This run uses the IHP SG13G2 PDK with a modified .lib file. The gates' delay, capacitance and power values were changed, so the results differ from those of the original IHP SG13G2. The other PDK files (.lef, .gds, wire RC) are unchanged.

<file path="src/rtl/fetch_unit.sv">
// Instruction fetch stage: owns the PC, addresses the async-read ROM and registers the
// returned word into the IF/ID pipeline register. Supports stall, redirect and sticky halt.
module fetch_unit #(
  parameter int unsigned    AW        = 8,
  parameter int unsigned    DW        = 16,
  parameter logic [AW-1:0]  RESET_PC  = 8'h00,
  parameter logic [DW-1:0]  HALT_WORD = 16'hEFFF
) (
  input  logic          clk,
  input  logic          rst_n,
  output logic [AW-1:0] imem_addr,
  input  logic [DW-1:0] imem_data,
  input  logic          stall,
  input  logic          redirect,
  input  logic [AW-1:0] redirect_pc,
  output logic [DW-1:0] if_instr,
  output logic [AW-1:0] if_pc,
  output logic          if_valid,
  output logic          halted
);

  typedef enum logic [0:0] {StRun, StHalt} state_e;

  state_e        state_q, state_d;
  logic [AW-1:0] pc_q, pc_d;
  logic [DW-1:0] if_instr_q, if_instr_d;
  logic [AW-1:0] if_pc_q, if_pc_d;
  logic          if_valid_q, if_valid_d;

  always_ff @(posedge clk) begin
    if (!rst_n) begin
      state_q    <= StRun;
      pc_q       <= RESET_PC;
      if_instr_q <= '0;
      if_pc_q    <= '0;
      if_valid_q <= 1'b0;
    end else begin
      state_q    <= state_d;
      pc_q       <= pc_d;
      if_instr_q <= if_instr_d;
      if_pc_q    <= if_pc_d;
      if_valid_q <= if_valid_d;
    end
  end

  always_comb begin
    state_d    = state_q;
    pc_d       = pc_q;
    if_instr_d = if_instr_q;
    if_pc_d    = if_pc_q;
    if_valid_d = if_valid_q;

    unique case (state_q)
      StRun: begin
        if (redirect) begin
          // Redirect beats stall and suppresses the halt check on the current word.
          pc_d       = redirect_pc;
          if_valid_d = 1'b0;
        end else if (!stall) begin
          if_instr_d = imem_data;
          if_pc_d    = pc_q;
          if_valid_d = 1'b1;
          if (imem_data == HALT_WORD) begin
            state_d = StHalt;
          end else begin
            pc_d = pc_q + 1'b1;
          end
        end
      end
      StHalt: begin
        if_valid_d = 1'b0;
      end
      default: begin
        state_d = StRun;
      end
    endcase
  end

  assign imem_addr = pc_q;
  assign if_instr  = if_instr_q;
  assign if_pc     = if_pc_q;
  assign if_valid  = if_valid_q;
  assign halted    = (state_q == StHalt);

endmodule
</file>
<file path="config.mk">
export PLATFORM = ihp-sg13g2
export DESIGN_NAME = fetch_unit
export DESIGN_NICKNAME = d
export VERILOG_FILES = /design/src/rtl/fetch_unit.sv
export SDC_FILE = /design/constraint.sdc
export NUM_CORES = 1
export LEC_CHECK = 0
export BUFFER_PORTS_ARGS = -buffer_cell sg13g2_buf_2
export CAP_MARGIN = 5
export CORE_MARGIN = 30
export CORE_UTILIZATION = 28
export CTS_CLUSTER_DIAMETER = 120
export CTS_CLUSTER_SIZE = 5
export DETAILED_ROUTE_END_ITERATION = 16
export GPL_TIMING_DRIVEN = 0
export LIB_FILES = /design/modified/sg13g2_stdcell_typ_1p20V_25C.lib
export SETUP_SLACK_MARGIN = 0.3
export SLEW_MARGIN = 0
export SYNTH_ARGS = -nofsm -noshare
export SYNTH_HDL_FRONTEND = slang
export SYNTH_SLANG_ARGS = --single-unit
export TNS_END_PERCENT = 100
</file>
<file path="constraint.sdc">
create_clock -name clk -period 1.7 [get_ports clk]
set_input_delay 0.085 -clock clk [delete_from_list [all_inputs] [get_ports clk]]
set_output_delay 0.085 -clock clk [all_outputs]
set_load 0.01 [all_outputs]
</file>
<file path="ihp-sg13g2_excerpts/config.mk">
# From ihp-sg13g2/config.mk (excerpt)
# A value set with ?= is a default, which the design's own settings replace.
export DONT_USE_CELLS += \
sg13g2_lgcp_1 \
sg13g2_sighold \
sg13g2_slgcp_1 \
sg13g2_dfrbp_2
export IO_PLACER_V ?= Metal2
export IO_PLACER_H ?= Metal3
export MIN_ROUTING_LAYER    ?= Metal2
export MAX_ROUTING_LAYER    ?= Metal5
</file>
<file path="ihp-sg13g2_excerpts/tech.lef">
# From ihp-sg13g2/lef/sg13g2_tech.lef (excerpt)
LAYER Metal1
  TYPE ROUTING ;
  DIRECTION HORIZONTAL ;
  PITCH 0.42 ;
  WIDTH 0.16 ;
END Metal1
LAYER Metal2
  TYPE ROUTING ;
  DIRECTION VERTICAL ;
  PITCH 0.48 ;
  WIDTH 0.20 ;
END Metal2
LAYER Metal3
  TYPE ROUTING ;
  DIRECTION HORIZONTAL ;
  PITCH 0.42 ;
  WIDTH 0.20 ;
END Metal3
LAYER Metal4
  TYPE ROUTING ;
  DIRECTION VERTICAL ;
  PITCH 0.48 ;
  WIDTH 0.20 ;
END Metal4
LAYER Metal5
  TYPE ROUTING ;
  DIRECTION HORIZONTAL ;
  PITCH 0.42 ;
  WIDTH 0.20 ;
END Metal5
# From ihp-sg13g2/lef/sg13g2_stdcell.lef (excerpt)
SITE CoreSite
  CLASS CORE ;
  SIZE 0.48 BY 3.78 ;
END CoreSite
</file>
<file path="ihp-sg13g2_excerpts/setRC.tcl">
# From ihp-sg13g2/setRC.tcl (excerpt)
# kohm/um and pF/um, for estimates until the routed wires are extracted.
set_layer_rc -layer Metal2 -resistance 2.53519E-03 -capacitance 1.69121E-04
set_layer_rc -layer Metal3 -resistance 1.54329E-03 -capacitance 1.82832E-04
set_layer_rc -layer Metal4 -resistance 6.31424E-04 -capacitance 1.66454E-04
set_layer_rc -layer Metal5 -resistance 6.84051E-04 -capacitance 8.57431E-05
set_wire_rc -signal -resistance 2.07259E-03 -capacitance 1.73072E-04
set_wire_rc -clock -resistance 2.48603E-03 -capacitance 1.44812E-04
</file>
<file path="ihp-sg13g2_excerpts/modified/cells.lib">
/* Modified .lib (not the original IHP SG13G2 values) */
/* An excerpt, not the whole library; the values are the modified ones that the flow read. Cells:
   for some kinds of gate, the type with the most instances after synthesis of the first run. It
   also covers part of the worst setup path after synthesis of the first run. Some of that path's
   arcs have their delay table, with only the index points near the path's slews and loads. The
   other tables are samples, cut to their first index points. Everything else is left out. */
/* /design/modified/sg13g2_stdcell_typ_1p20V_25C.lib (modified) */
library (sg13g2_stdcell_typ_1p20V_25C) {
  delay_model : table_lookup;
  capacitive_load_unit (1,pf);
  leakage_power_unit : "1pW";
  time_unit : "1ns";
  voltage_unit : "1V";
  nom_voltage : 1.2;
  power_lut_template (POWER_7x7ds1) {
    variable_1 : input_transition_time;
    variable_2 : total_output_net_capacitance;
  }
  lu_table_template (TIMING_DELAY_7x7ds1) {
    variable_1 : input_net_transition;
    variable_2 : total_output_net_capacitance;
  }
  power_lut_template (passive_POWER_7x1ds1) {
    variable_1 : input_transition_time;
  }
  cell (sg13g2_a21oi_1) {
    area : 9.072;
    cell_leakage_power : 203.769;
    pin (Y) {
      direction : "output";
      function : "!((A1*A2)+B1)";
      timing () {
        related_pin : "A2";
        timing_sense : negative_unate;
        timing_type : combinational;
        cell_rise (TIMING_DELAY_7x7ds1) {
          index_1 ("0.0186, 0.0966");
          index_2 ("0.001, 0.0234, 0.039");
          values ( \
            "0.0401102, 0.136109, 0.202063", \
            "0.0606809, 0.160335, 0.226391" \
          );
        }
      }
      internal_power () {
        related_pin : "B1";
        rise_power (POWER_7x7ds1) {
          index_1 ("0.0186, 0.0966, 0.174");
          index_2 ("0.001, 0.0234");
          values ( \
            "0.00291031, 0.00349098", \
            "0.00283317, 0.00316801", \
            "0.00303302, 0.00306867" \
          );
        }
      }
    }
    pin (A1) {
      direction : "input";
      capacitance : 0.00382768;
    }
    pin (A2) {
      direction : "input";
      capacitance : 0.00387285;
    }
    pin (B1) {
      direction : "input";
      capacitance : 0.00365543;
    }
  }
  cell (sg13g2_and4_1) {
    area : 14.5152;
    cell_leakage_power : 156.466;
    pin (X) {
      direction : "output";
      function : "(A*B*C*D)";
      timing () {
        related_pin : "A";
        timing_sense : positive_unate;
        timing_type : combinational;
        cell_rise (TIMING_DELAY_7x7ds1) {
          index_1 ("0.0186, 0.0966, 0.174");
          index_2 ("0.001, 0.0234, 0.039");
          values ( \
            "0.0773724, 0.133722, 0.164708", \
            "0.0978248, 0.154641, 0.185572", \
            "0.114529, 0.171969, 0.203106" \
          );
        }
      }
    }
    pin (A) {
      direction : "input";
      capacitance : 0.00296221;
    }
    pin (B) {
      direction : "input";
      capacitance : 0.00311974;
    }
    pin (C) {
      direction : "input";
      capacitance : 0.00311399;
    }
    pin (D) {
      direction : "input";
      capacitance : 0.00312394;
    }
  }
  cell (sg13g2_buf_1) {
    area : 7.2576;
    cell_leakage_power : 162.166;
    pin (X) {
      direction : "output";
      function : "A";
    }
    pin (A) {
      direction : "input";
      capacitance : 0.00262553;
    }
  }
  cell (sg13g2_buf_8) {
    area : 23.5872;
    pin (X) {
      direction : "output";
      function : "A";
      timing () {
        related_pin : "A";
        timing_sense : positive_unate;
        timing_type : combinational;
        cell_fall (TIMING_DELAY_7x7ds1) {
          index_1 ("0.0186, 0.0966");
          index_2 ("0.001, 0.1872");
          values ( \
            "0.0687145, 0.140157", \
            "0.109216, 0.181977" \
          );
        }
      }
    }
    pin (A) {
      direction : "input";
      capacitance : 0.0099363;
    }
  }
  cell (sg13g2_dfrbpq_1) {
    area : 48.9888;
    cell_leakage_power : 1031.24;
    pin (Q) {
      direction : "output";
      function : "IQ";
      timing () {
        related_pin : "CLK";
        timing_sense : non_unate;
        timing_type : rising_edge;
        cell_rise (TIMING_DELAY_7x7ds1) {
          index_1 ("0.0186, 0.0966, 0.174");
          index_2 ("0.001, 0.0234, 0.039");
          values ( \
            "0.112545, 0.15952, 0.190708", \
            "0.139596, 0.186985, 0.218256", \
            "0.158077, 0.20538, 0.236643" \
          );
        }
      }
    }
    pin (CLK) {
      direction : "input";
      capacitance : 0.00293586;
      internal_power () {
        rise_power (passive_POWER_7x1ds1) {
          index_1 ("0.0186, 0.0966");
          values ( \
            "0.0122619, 0.0118332" \
          );
        }
      }
    }
    pin (D) {
      direction : "input";
      capacitance : 0.0015048;
    }
    pin (RESET_B) {
      direction : "input";
      capacitance : 0.00539186;
    }
    ff (IQ,IQN) {
      clear : "RESET_B'";
      clocked_on : "CLK";
      next_state : "D";
    }
  }
  cell (sg13g2_inv_1) {
    area : 5.4432;
    cell_leakage_power : 68.0435;
    pin (Y) {
      direction : "output";
      function : "!(A)";
      timing () {
        related_pin : "A";
        timing_sense : negative_unate;
        timing_type : combinational;
        cell_rise (TIMING_DELAY_7x7ds1) {
          index_1 ("0.0186, 0.0966, 0.174");
          index_2 ("0.001, 0.0234");
          values ( \
            "0.0170687, 0.0704644", \
            "0.0330617, 0.105725", \
            "0.0410512, 0.133655" \
          );
        }
      }
    }
    pin (A) {
      direction : "input";
      capacitance : 0.00441587;
    }
  }
  cell (sg13g2_nand2b_1) {
    area : 9.072;
    cell_leakage_power : 200.644;
    pin (Y) {
      direction : "output";
      function : "!(!A_N*B)";
      timing () {
        related_pin : "A_N";
        timing_sense : positive_unate;
        timing_type : combinational;
        cell_fall (TIMING_DELAY_7x7ds1) {
          index_1 ("0.0186, 0.0966");
          index_2 ("0.001, 0.0234");
          values ( \
            "0.0469877, 0.119014", \
            "0.0711436, 0.143615" \
          );
        }
      }
      internal_power () {
        related_pin : "B";
        rise_power (POWER_7x7ds1) {
          index_1 ("0.0186, 0.0966");
          index_2 ("0.001, 0.0234");
          values ( \
            "0.00165003, 0.0017737", \
            "0.00153319, 0.00166717" \
          );
        }
      }
    }
    pin (A_N) {
      direction : "input";
      capacitance : 0.00269062;
    }
    pin (B) {
      direction : "input";
      capacitance : 0.00363044;
    }
  }
  cell (sg13g2_nor2_1) {
    area : 7.2576;
    cell_leakage_power : 121.068;
    pin (Y) {
      direction : "output";
      function : "!(A+B)";
      timing () {
        related_pin : "A";
        timing_sense : negative_unate;
        timing_type : combinational;
        cell_rise (TIMING_DELAY_7x7ds1) {
          index_1 ("0.0186, 0.0966");
          index_2 ("0.001, 0.0234, 0.039");
          values ( \
            "0.0474011, 0.195396, 0.296846", \
            "0.07414, 0.230565, 0.332357" \
          );
        }
      }
    }
    pin (A) {
      direction : "input";
      capacitance : 0.0031319;
    }
    pin (B) {
      direction : "input";
      capacitance : 0.00300663;
    }
  }
  cell (sg13g2_o21ai_1) {
    area : 9.072;
    cell_leakage_power : 141.837;
    pin (Y) {
      direction : "output";
      function : "!((A1+A2)*B1)";
      timing () {
        related_pin : "A1";
        timing_sense : negative_unate;
        timing_type : combinational;
        cell_fall (TIMING_DELAY_7x7ds1) {
          index_1 ("0.0186, 0.0966");
          index_2 ("0.001, 0.0234");
          values ( \
            "0.0449524, 0.137142", \
            "0.0710158, 0.171258" \
          );
        }
      }
      timing () {
        related_pin : "A2";
        timing_sense : negative_unate;
        timing_type : combinational;
        cell_rise (TIMING_DELAY_7x7ds1) {
          index_1 ("0.0186, 0.0966, 0.174");
          index_2 ("0.0234, 0.039, 0.0648");
          values ( \
            "0.209873, 0.314024, 0.486075", \
            "0.244432, 0.348925, 0.52109", \
            "0.278191, 0.383108, 0.555311" \
          );
        }
      }
    }
    pin (A1) {
      direction : "input";
      capacitance : 0.00502361;
    }
    pin (A2) {
      direction : "input";
      capacitance : 0.00497749;
    }
    pin (B1) {
      direction : "input";
      capacitance : 0.00478235;
    }
  }
  cell (sg13g2_or2_1) {
    area : 9.072;
    cell_leakage_power : 195.321;
    pin (X) {
      direction : "output";
      function : "(A+B)";
    }
    pin (A) {
      direction : "input";
      capacitance : 0.0037525;
    }
    pin (B) {
      direction : "input";
      capacitance : 0.00349162;
    }
  }
  cell (sg13g2_or4_1) {
    area : 14.5152;
    pin (X) {
      direction : "output";
      function : "(A+B+C+D)";
      timing () {
        related_pin : "A";
        timing_sense : positive_unate;
        timing_type : combinational;
        cell_fall (TIMING_DELAY_7x7ds1) {
          index_1 ("0.0186, 0.0966");
          index_2 ("0.001, 0.0234");
          values ( \
            "0.156513, 0.229565", \
            "0.178508, 0.251543" \
          );
        }
      }
    }
    pin (A) {
      direction : "input";
      capacitance : 0.00393353;
    }
    pin (B) {
      direction : "input";
      capacitance : 0.00379567;
    }
    pin (C) {
      direction : "input";
      capacitance : 0.00374587;
    }
    pin (D) {
      direction : "input";
      capacitance : 0.00362108;
    }
  }
  cell (sg13g2_tiehi) {
    area : 7.2576;
    cell_leakage_power : 69.0987;
    pin (L_HI) {
      direction : "output";
      function : "1";
    }
  }
}
</file>
The following results are with the modified .lib, not the original.
== The excerpt's cells in the synthesized netlist of the first run ==
Cells by type
  a21oi_1: count 37, total area 335.7 um^2
  dfrbpq_1: count 34, total area 1665.6 um^2
  nand2b_1: count 27, total area 244.9 um^2
  o21ai_1: count 11, total area 99.8 um^2
  buf_1: count 10, total area 72.6 um^2
  nor2_1: count 8, total area 58.1 um^2
  or2_1: count 5, total area 45.4 um^2
  inv_1: count 5, total area 27.2 um^2
  buf_8: count 2, total area 47.2 um^2
  and4_1: count 2, total area 29.0 um^2
  or4_1: count 1, total area 14.5 um^2
  tiehi: count 1, total area 7.3 um^2
  types not in the excerpt (11): count 49, total area 429.9 um^2
  all cells: count 192, total area 3077.1 um^2

== Cell delays on the worst setup path before layout of the first run ==
No wires, ideal clock.
Start of the path
  path kind: input-to-reg
  input arrival: 0.0850 ns
Arcs
  buf_8: arc A -> X, edges fall -> fall, input slew 0.0000 ns, load capacitance 0.0276 pF, arc delay 0.0692 ns
  nand2b_1: arc A_N -> Y, edges fall -> fall, input slew 0.0276 ns, load capacitance 0.0039 pF, arc delay 0.0591 ns
  or4_1: arc A -> X, edges fall -> fall, input slew 0.0289 ns, load capacitance 0.0076 pF, arc delay 0.1810 ns
  o21ai_1: arc A2 -> Y, edges fall -> rise, input slew 0.0477 ns, load capacitance 0.0326 pF, arc delay 0.2841 ns
  buf_8: arc A -> X, edges rise -> rise, input slew 0.3389 ns, load capacitance 0.0453 pF, arc delay 0.1902 ns
  o21ai_1: arc A1 -> Y, edges rise -> fall, input slew 0.0535 ns, load capacitance 0.0038 pF, arc delay 0.0686 ns
  a21oi_1: arc A2 -> Y, edges fall -> rise, input slew 0.0515 ns, load capacitance 0.0015 pF, arc delay 0.0509 ns
At the end point
  arrival: 0.9883 ns
  required time: 1.6114 ns
  slack: 0.6231 ns

The following results are with the modified .lib, not the original.
==> results of run 1 <==
==> cells in the mapped netlist (all sizes together) <==
| library cell | count | share of area |
|---|---|---|
| a21o | 1 | 0.0041 |
| and3 | 2 | 0.0083 |
| buf | 12 | 0.039 |
| tiehi | 1 | 0.0024 |
| nor3 | 5 | 0.015 |
| inv | 5 | 0.0088 |
| o21ai | 11 | 0.032 |
| nand3b | 3 | 0.012 |
| nand2b | 27 | 0.080 |
| or4 | 1 | 0.0047 |
| nand4 | 1 | 0.0035 |
| a21oi | 37 | 0.11 |
| nand3 | 3 | 0.0088 |
| nor2b | 2 | 0.0059 |
| or2 | 5 | 0.015 |
| a22oi | 3 | 0.011 |
| nand2 | 26 | 0.061 |
| and2 | 1 | 0.0029 |
| dfrbpq | 34 | 0.54 |
| nor2 | 8 | 0.019 |
| and4 | 2 | 0.0094 |
| nor4 | 2 | 0.0071 |
==> cells in the final DEF, fill, tap and decap left out, types with 2 or more instances in the layout <==
cell | Yosys | layout
dfrbpq_1 | 34 | 34
o21ai_1 | 11 | 11
buf_8 | 2 | 2
nand2_1 | 26 | 26
buf_2 | 0 | 69
buf_4 | 0 | 9
buf_1 | 10 | 22
nand3_1 | 3 | 3
nor3_1 | 5 | 4
and4_1 | 2 | 2
a21oi_1 | 37 | 37
or2_1 | 5 | 5
nor2_1 | 8 | 8
dlygate4sd3_1 | 0 | 16
a22oi_1 | 3 | 3
inv_1 | 5 | 5
nand2b_1 | 27 | 27
nor4_1 | 2 | 2
nor2b_1 | 2 | 2
nand3b_1 | 3 | 3
and3_1 | 2 | 2
tiehi | 1 | 34
==> tightest hold or removal path: cells and delay by family <==
family | cells | cell delay (ns)
buf+inv | 1 | 0.08
simple gates | 1 | 0.04
compound gates | 1 | 0.05
==> cell families (layout without fill, tap and decap cells) <==
| family | count (synthesis) | after routing |
|---|---|---|
| AOI/OAI and AO/OA | 52 | 52 |
| buffers and inverters | 17 | 123 |
| DFF | 34 | 34 |
| other | 1 | 34 |
| and+or+nand+nor | 88 | 88 |
==> layer usage <==
metal,vias to the layer above,part of all wire,global-route usage
Metal2,722,0.51,0.0960
Metal1,923,-,-
Metal5,-,0,0
Metal3,13,0.48,0.0748
Metal4,0,0.0093,0
==> cell type report <==
| class | count | share of cell area |
|---|---|---|
| Inverter | 5 | 0.00615 |
| Clock buffer | 15 | 0.0418 |
| Sequential cell | 34 | 0.376 |
| Tie cell | 34 | 0.0557 |
| Multi-Input combinational cell | 140 | 0.286 |
| Buffer | 12 | 0.0270 |
| Timing Repair Buffer | 91 | 0.208 |
==> state kept, by name, indices dropped and copies added, names as in the netlist <==
register / cells
halted: 1
if_instr: 16
if_pc: 8
if_valid: 1
imem_addr: 8
==> what timing repair did <==
| action | 4_1_cts | 5_1_grt |
|---|---|---|
| pin swaps | 1 | 0 |
| setup buffers | 2 | 0 |
| resized for setup | 0 | 3 |
| hold buffers | 16 | 0 |
| setup endpoints to repair | 5 | 21 |
| endpoints found under the hold margin | 16 | 0 |
==> power breakdown <==
part           switching (mW)  internal, mW  total [mW]
logic                   0.100        0.0800       0.180
registers              0.0203          1.24        1.26
clock network           0.210         0.195       0.406
total                   0.330          1.52        1.85
==> path summary, 6_finish.rpt <==
| path | end | from |
|---|---|---|
| hold reg to reg | if_instr[0]$_SDFFE_PN0P_ | if_instr[0]$_SDFFE_PN0P_ |
| hold / removal | imem_addr[2]$_SDFFE_PN0P_ | rst_n |
| setup reg to reg | if_pc[7]$_SDFFE_PN0P_ | halted$_SDFF_PN0_ |
| setup / recovery | imem_addr[2]$_SDFFE_PN0P_ | imem_data[10] |
==> flow_summary.ini, run 1 <==
[cts]
clock_latency_ns = 0.26
cts_tree = done
clock_path_buffers = 2
clock-sinks = 34
clkTransAtPathRegs_ns = 0.04
cts_buffers = 9
h-tree-depth = 3
root_buffer = buf_4

[logic_synthesis]
synth_compound_area_frac = 0.156
synth_mux_area_frac = 0
syn_avg_cell_area_um2 = 16.0
ys_types = 23
synth_comb_area_leader = simple AND/OR/NAND/NOR gates
yosysSeqAreaShare = 0.541
ys_seq_elements = 34
synth-simple-area-share = 0.252
synthXorXnorAreaFrac = 0
yosys_warnings = 1
synth_area_um2 = 3080
syn_inst = 192

[min_path]
hp-class = in -> reg
holdPathStages = 3

[worst_setup_path]
path_cells = dlygate4sd3_1 > buf_2 > nand4_1 > or4_1 > o21ai_1 > buf_2 > buf_1 > nor2b_1 > o21ai_1
crit_family = buffers and inverters
critPathRequiredTime_ns = 1.87
cp-end-kind = flop
max_stage_delay_ns = 0.39
cp_slowest_cell = dlygate4sd3_1
worst-path-buf-inv = 4
start_kind = primary input
worst-path-max-fanout = 6
r2r_cells = 7
critPathKind = in -> reg
cp.arrival_ns = 1.51
worst-path-stages = 9
r2r_slack_ns = 0.50

[global_routing]
grt_max_degree = 9
grt_pass1_vias = 1748
antenna_found_initial = 0
grt_usage = 0.0422
grt_first_pass_wirelength_um = 12000
grt_overflow = 0

[status]
status = finished, final reports clean

[drt]
dr_wl_metal4_um = 78
wl_metal3_um = 4030
vias = 1658
wire_per_inst_um = 25.2
drtAntennaViolNets = 0
via_per_inst = 5.01
wl_um = 8350
wl_metal2_um = 4250
drc = 0
firstDrtPassIters = 4
drt_iter0_drc = 70

[layout]
utilization = 0.417
fillers = 701
final_cell_area_um2 = 4430
multi_input_area_um2 = 1260
final_layout_size_suffix_gt1_frac = 0.245
diodes = 0
nets = 355
stdcell_count = 331
areaGrowthSynthToFinish_pct = 43.9
seqCellArea_um2 = 1670

[placed_design]
dpl.cell_count = 298
place_congestion = 0.540
dp_slack_ns = -0.0344
place_area_um2 = 3960
io_buffers = 60
dp.final_hpwl_um = 6530

[die]
start_util = 0.289
core-area_um2 = 10600
n_tap_cell = 0
die_x_um = 165
num_rows = 27
die_h_um = 165
io_pins = 62
die_area_um2 = 27200

[timing]
setup_slack_ns = 0.357
finalSetupTns_ns = 0
hold_ws_ns = 0.0193
max_freq_ghz = 0.745
maxSlewHeadroom = 0.903
period_minus_slack_ns = 1.34
rsz0062_at_grt = false
drv_fanout = 0
fin_skew_ns = 0.00158
finalHoldViolCount = 0
report.final.slew_viol_count = 0
worstMarginPinSlew_ns = 0.244
finalSetupViolCount = 0
fin_crit_sh = 0.790

[power]
cellPowerDensity_nw_per_um2 = 418
peakVddDrop_mv = 2.41
total_power_mw = 1.85
cellLeakagePower_nw = 507

[job]
drv_cap = 0
No activity file was read; power rests on OpenSTA's default activity.
==> inputs of run 2 (changes only) <==
Clock period 1.7 ns to 1.1 ns, I/O delays scaled along.
The following results are with the modified .lib, not the original.
==> run 2 against run 1 <==
Against the previous run: wire length grew 12%; largest power group unchanged; clock skew grew 0.0027 ns; clock power grew 58%; via count grew 4.8%; non-clock buffer count grew 17; clock-buffer cell count is the same; utilization grew 6.1 points; die area is the same; global-route usage grew 0.51 points; power grew 61%; flip-flop and latch count is the same.
==> flow_summary.ini, run 2 (synthesis results as in run 1) <==
[status]
status = finished, final reports clean

[cts]
cts_buffers = 9
cts_tree = done
h-tree-depth = 3
root_buffer = buf_4
clock_latency_ns = 0.26
clock-sinks = 34
clkTransAtPathRegs_ns = 0.05
clock_path_buffers = 2

[drt]
wl_um = 9380
drtAntennaViolNets = 0
via_per_inst = 4.99
wire_per_inst_um = 27.0
firstDrtPassIters = 4
drc = 0
vias = 1737
drt_iter0_drc = 70

[layout]
largest_reg_flops = 16
nets = 372
final_cell_area_um2 = 5070
layout_commonest_cell = buf_2
final_cell_mix = 69 x buf_2, 34 x tiehi, 31 x dfrbpq_1
final_layout_size_suffix_gt1_frac = 0.356
stdcell_count = 348
diodes = 0
fillers = 658
areaGrowthSynthToFinish_pct = 64.9

[worst_setup_path]
r2r_cells = 7
critPathKind = reg -> reg
r2r_end = if_pc[3]$_SDFFE_PN0P_
r2r_slack_ns = 0.27
cp.arrival_ns = 1.01
r2r-start = halted$_SDFF_PN0_
cp-end-kind = flop
critPathRequiredTime_ns = 1.28
worst-path-max-fanout = 8
start_kind = flop

[global_routing]
antenna_found_initial = 0
grt_pass1_vias = 1917
grt_max_degree = 9
grt_usage = 0.0472
grt_first_pass_wirelength_um = 13700
grt_overflow = 0

[min_path]
holdPathStages = 3
hp-class = in -> reg
hold_start = rst_n
holdPathEnd = imem_addr[2]$_SDFFE_PN0P_

[job]
drv_cap = 0

[die]
io_pins = 62
start_util = 0.289
die_h_um = 165
die_x_um = 165
num_rows = 27
n_tap_cell = 0
die_area_um2 = 27200
core-area_um2 = 10600

[power]
cellPowerDensity_nw_per_um2 = 587
switching_power_mw = 0.565
internal_power_mw = 2.41
peakVddDrop_mv = 6.10
cellLeakagePower_nw = 484
switching_share = 0.190
combPwrFrac = 0.126
clockPowerShare = 0.216
power_frac_seq = 0.658

[timing]
drv_fanout = 0
finalHoldViolCount = 0
worstMarginPinSlew_ns = 0.308
fin_skew_ns = 0.00427
fin_crit_sh = 0.758
maxSlewHeadroom = 0.877
finalSetupViolCount = 0
period_minus_slack_ns = 0.834
rsz0062_at_grt = true
report.final.slew_viol_count = 0
finalSetupTns_ns = 0
max_freq_ghz = 1.20

[placed_design]
dpl.cell_count = 298
place_congestion = 0.526
dp.final_hpwl_um = 7060
place_area_um2 = 3980
io_buffers = 60
run 2: cell types whose count changed in the layout (fill, tap and decap cells not counted), moves of 7 or more:
cell and change:
a21oi_1 -9, a21oi_2 +9, buf_16 +7, buf_8 +7, nand2_1 -12, nand2_2 +12
run 2: worst max path at each step:
stage | startpoint | to | slack [ns] | cells past startpoint
finish | halted$_SDFF_PN0_ | if_pc[3]$_SDFFE_PN0P_ | 0.27 | 7
global route | halted$_SDFF_PN0_ | if_instr[14]$_SDFFE_PN0P_ | 0.22 | 7
CTS | redirect | imem_addr[7]$_SDFFE_PN0P_ | 0.28 | 10
detailed placement | redirect | imem_addr[5]$_SDFFE_PN0P_ | -0.58 | 9
global placement | imem_data[12] | imem_addr[5]$_SDFFE_PN0P_ | -0.16 | 7
floorplan | redirect | imem_addr[0]$_SDFFE_PN0P_ | 0.11 | 7
run 2: final cells by class:
type                            count  area (um^2)  share of cell area
Sequential cell                    34         1670               0.329
Multi-Input combinational cell    140         1370               0.271
Timing Repair Buffer              108         1320               0.260
Buffer                             12          252              0.0497
Tie cell                           34          247              0.0486
Clock buffer                       15          185              0.0365
Inverter                            5         27.2             0.00536
run 2: layer usage:
| layer | up-vias | GRT usage | wire, um |
|---|---|---|---|
| Metal5 | - | 0 | 0 |
| Metal4 | 0 | 0 | 67 |
| Metal3 | 9 | 0.0793 | 4380 |
| Metal2 | 771 | 0.113 | 4940 |
| Metal1 | 957 | - | - |
run 2: per-stage QoR:
step | hold WS [ns] | worst slack (ns) | power (mW) | util
2_1_floorplan | 0.132 | 0.108 | 2.11 | -
3_3_place_gp | 0.209 | -0.160 | 2.22 | 0.366
3_5_place_dp | 0.212 | -0.579 | 2.24 | 0.375
4_1_cts | 0.00193 | 0.282 | 2.97 | 0.463
5_1_grt | 0.0102 | 0.217 | 3.08 | 0.477
6_report | 0.0162 | 0.266 | 2.98 | 0.477
run 2: worst max-delay path, stage by stage, from the launching register on:
cell and delay, ns:
dfrbpq_2 0.15, nor3_2 0.11, buf_2 0.13, buf_8 0.10, buf_16 0.08, buf_16 0.08
nand2_2 0.04, a21oi_2 0.05
run 2: power groups by stage:
stage	Clock (mW)	Sequential, mW	Combinational [mW]
global route	0.710	1.96	0.407
floorplan	0	1.98	0.130
finish	0.643	1.96	0.376
CTS	0.657	1.96	0.353
detailed placement	0	1.98	0.258
global placement	0	1.98	0.239
run 2: repair_timing:
action,4_1_cts,5_1_grt
endpoints found under the hold margin,17,1
setup endpoints to repair,32,30
hold buffers,17,1
gates resized for setup,55,16
setup buffers,13,4
pin swaps,10,9
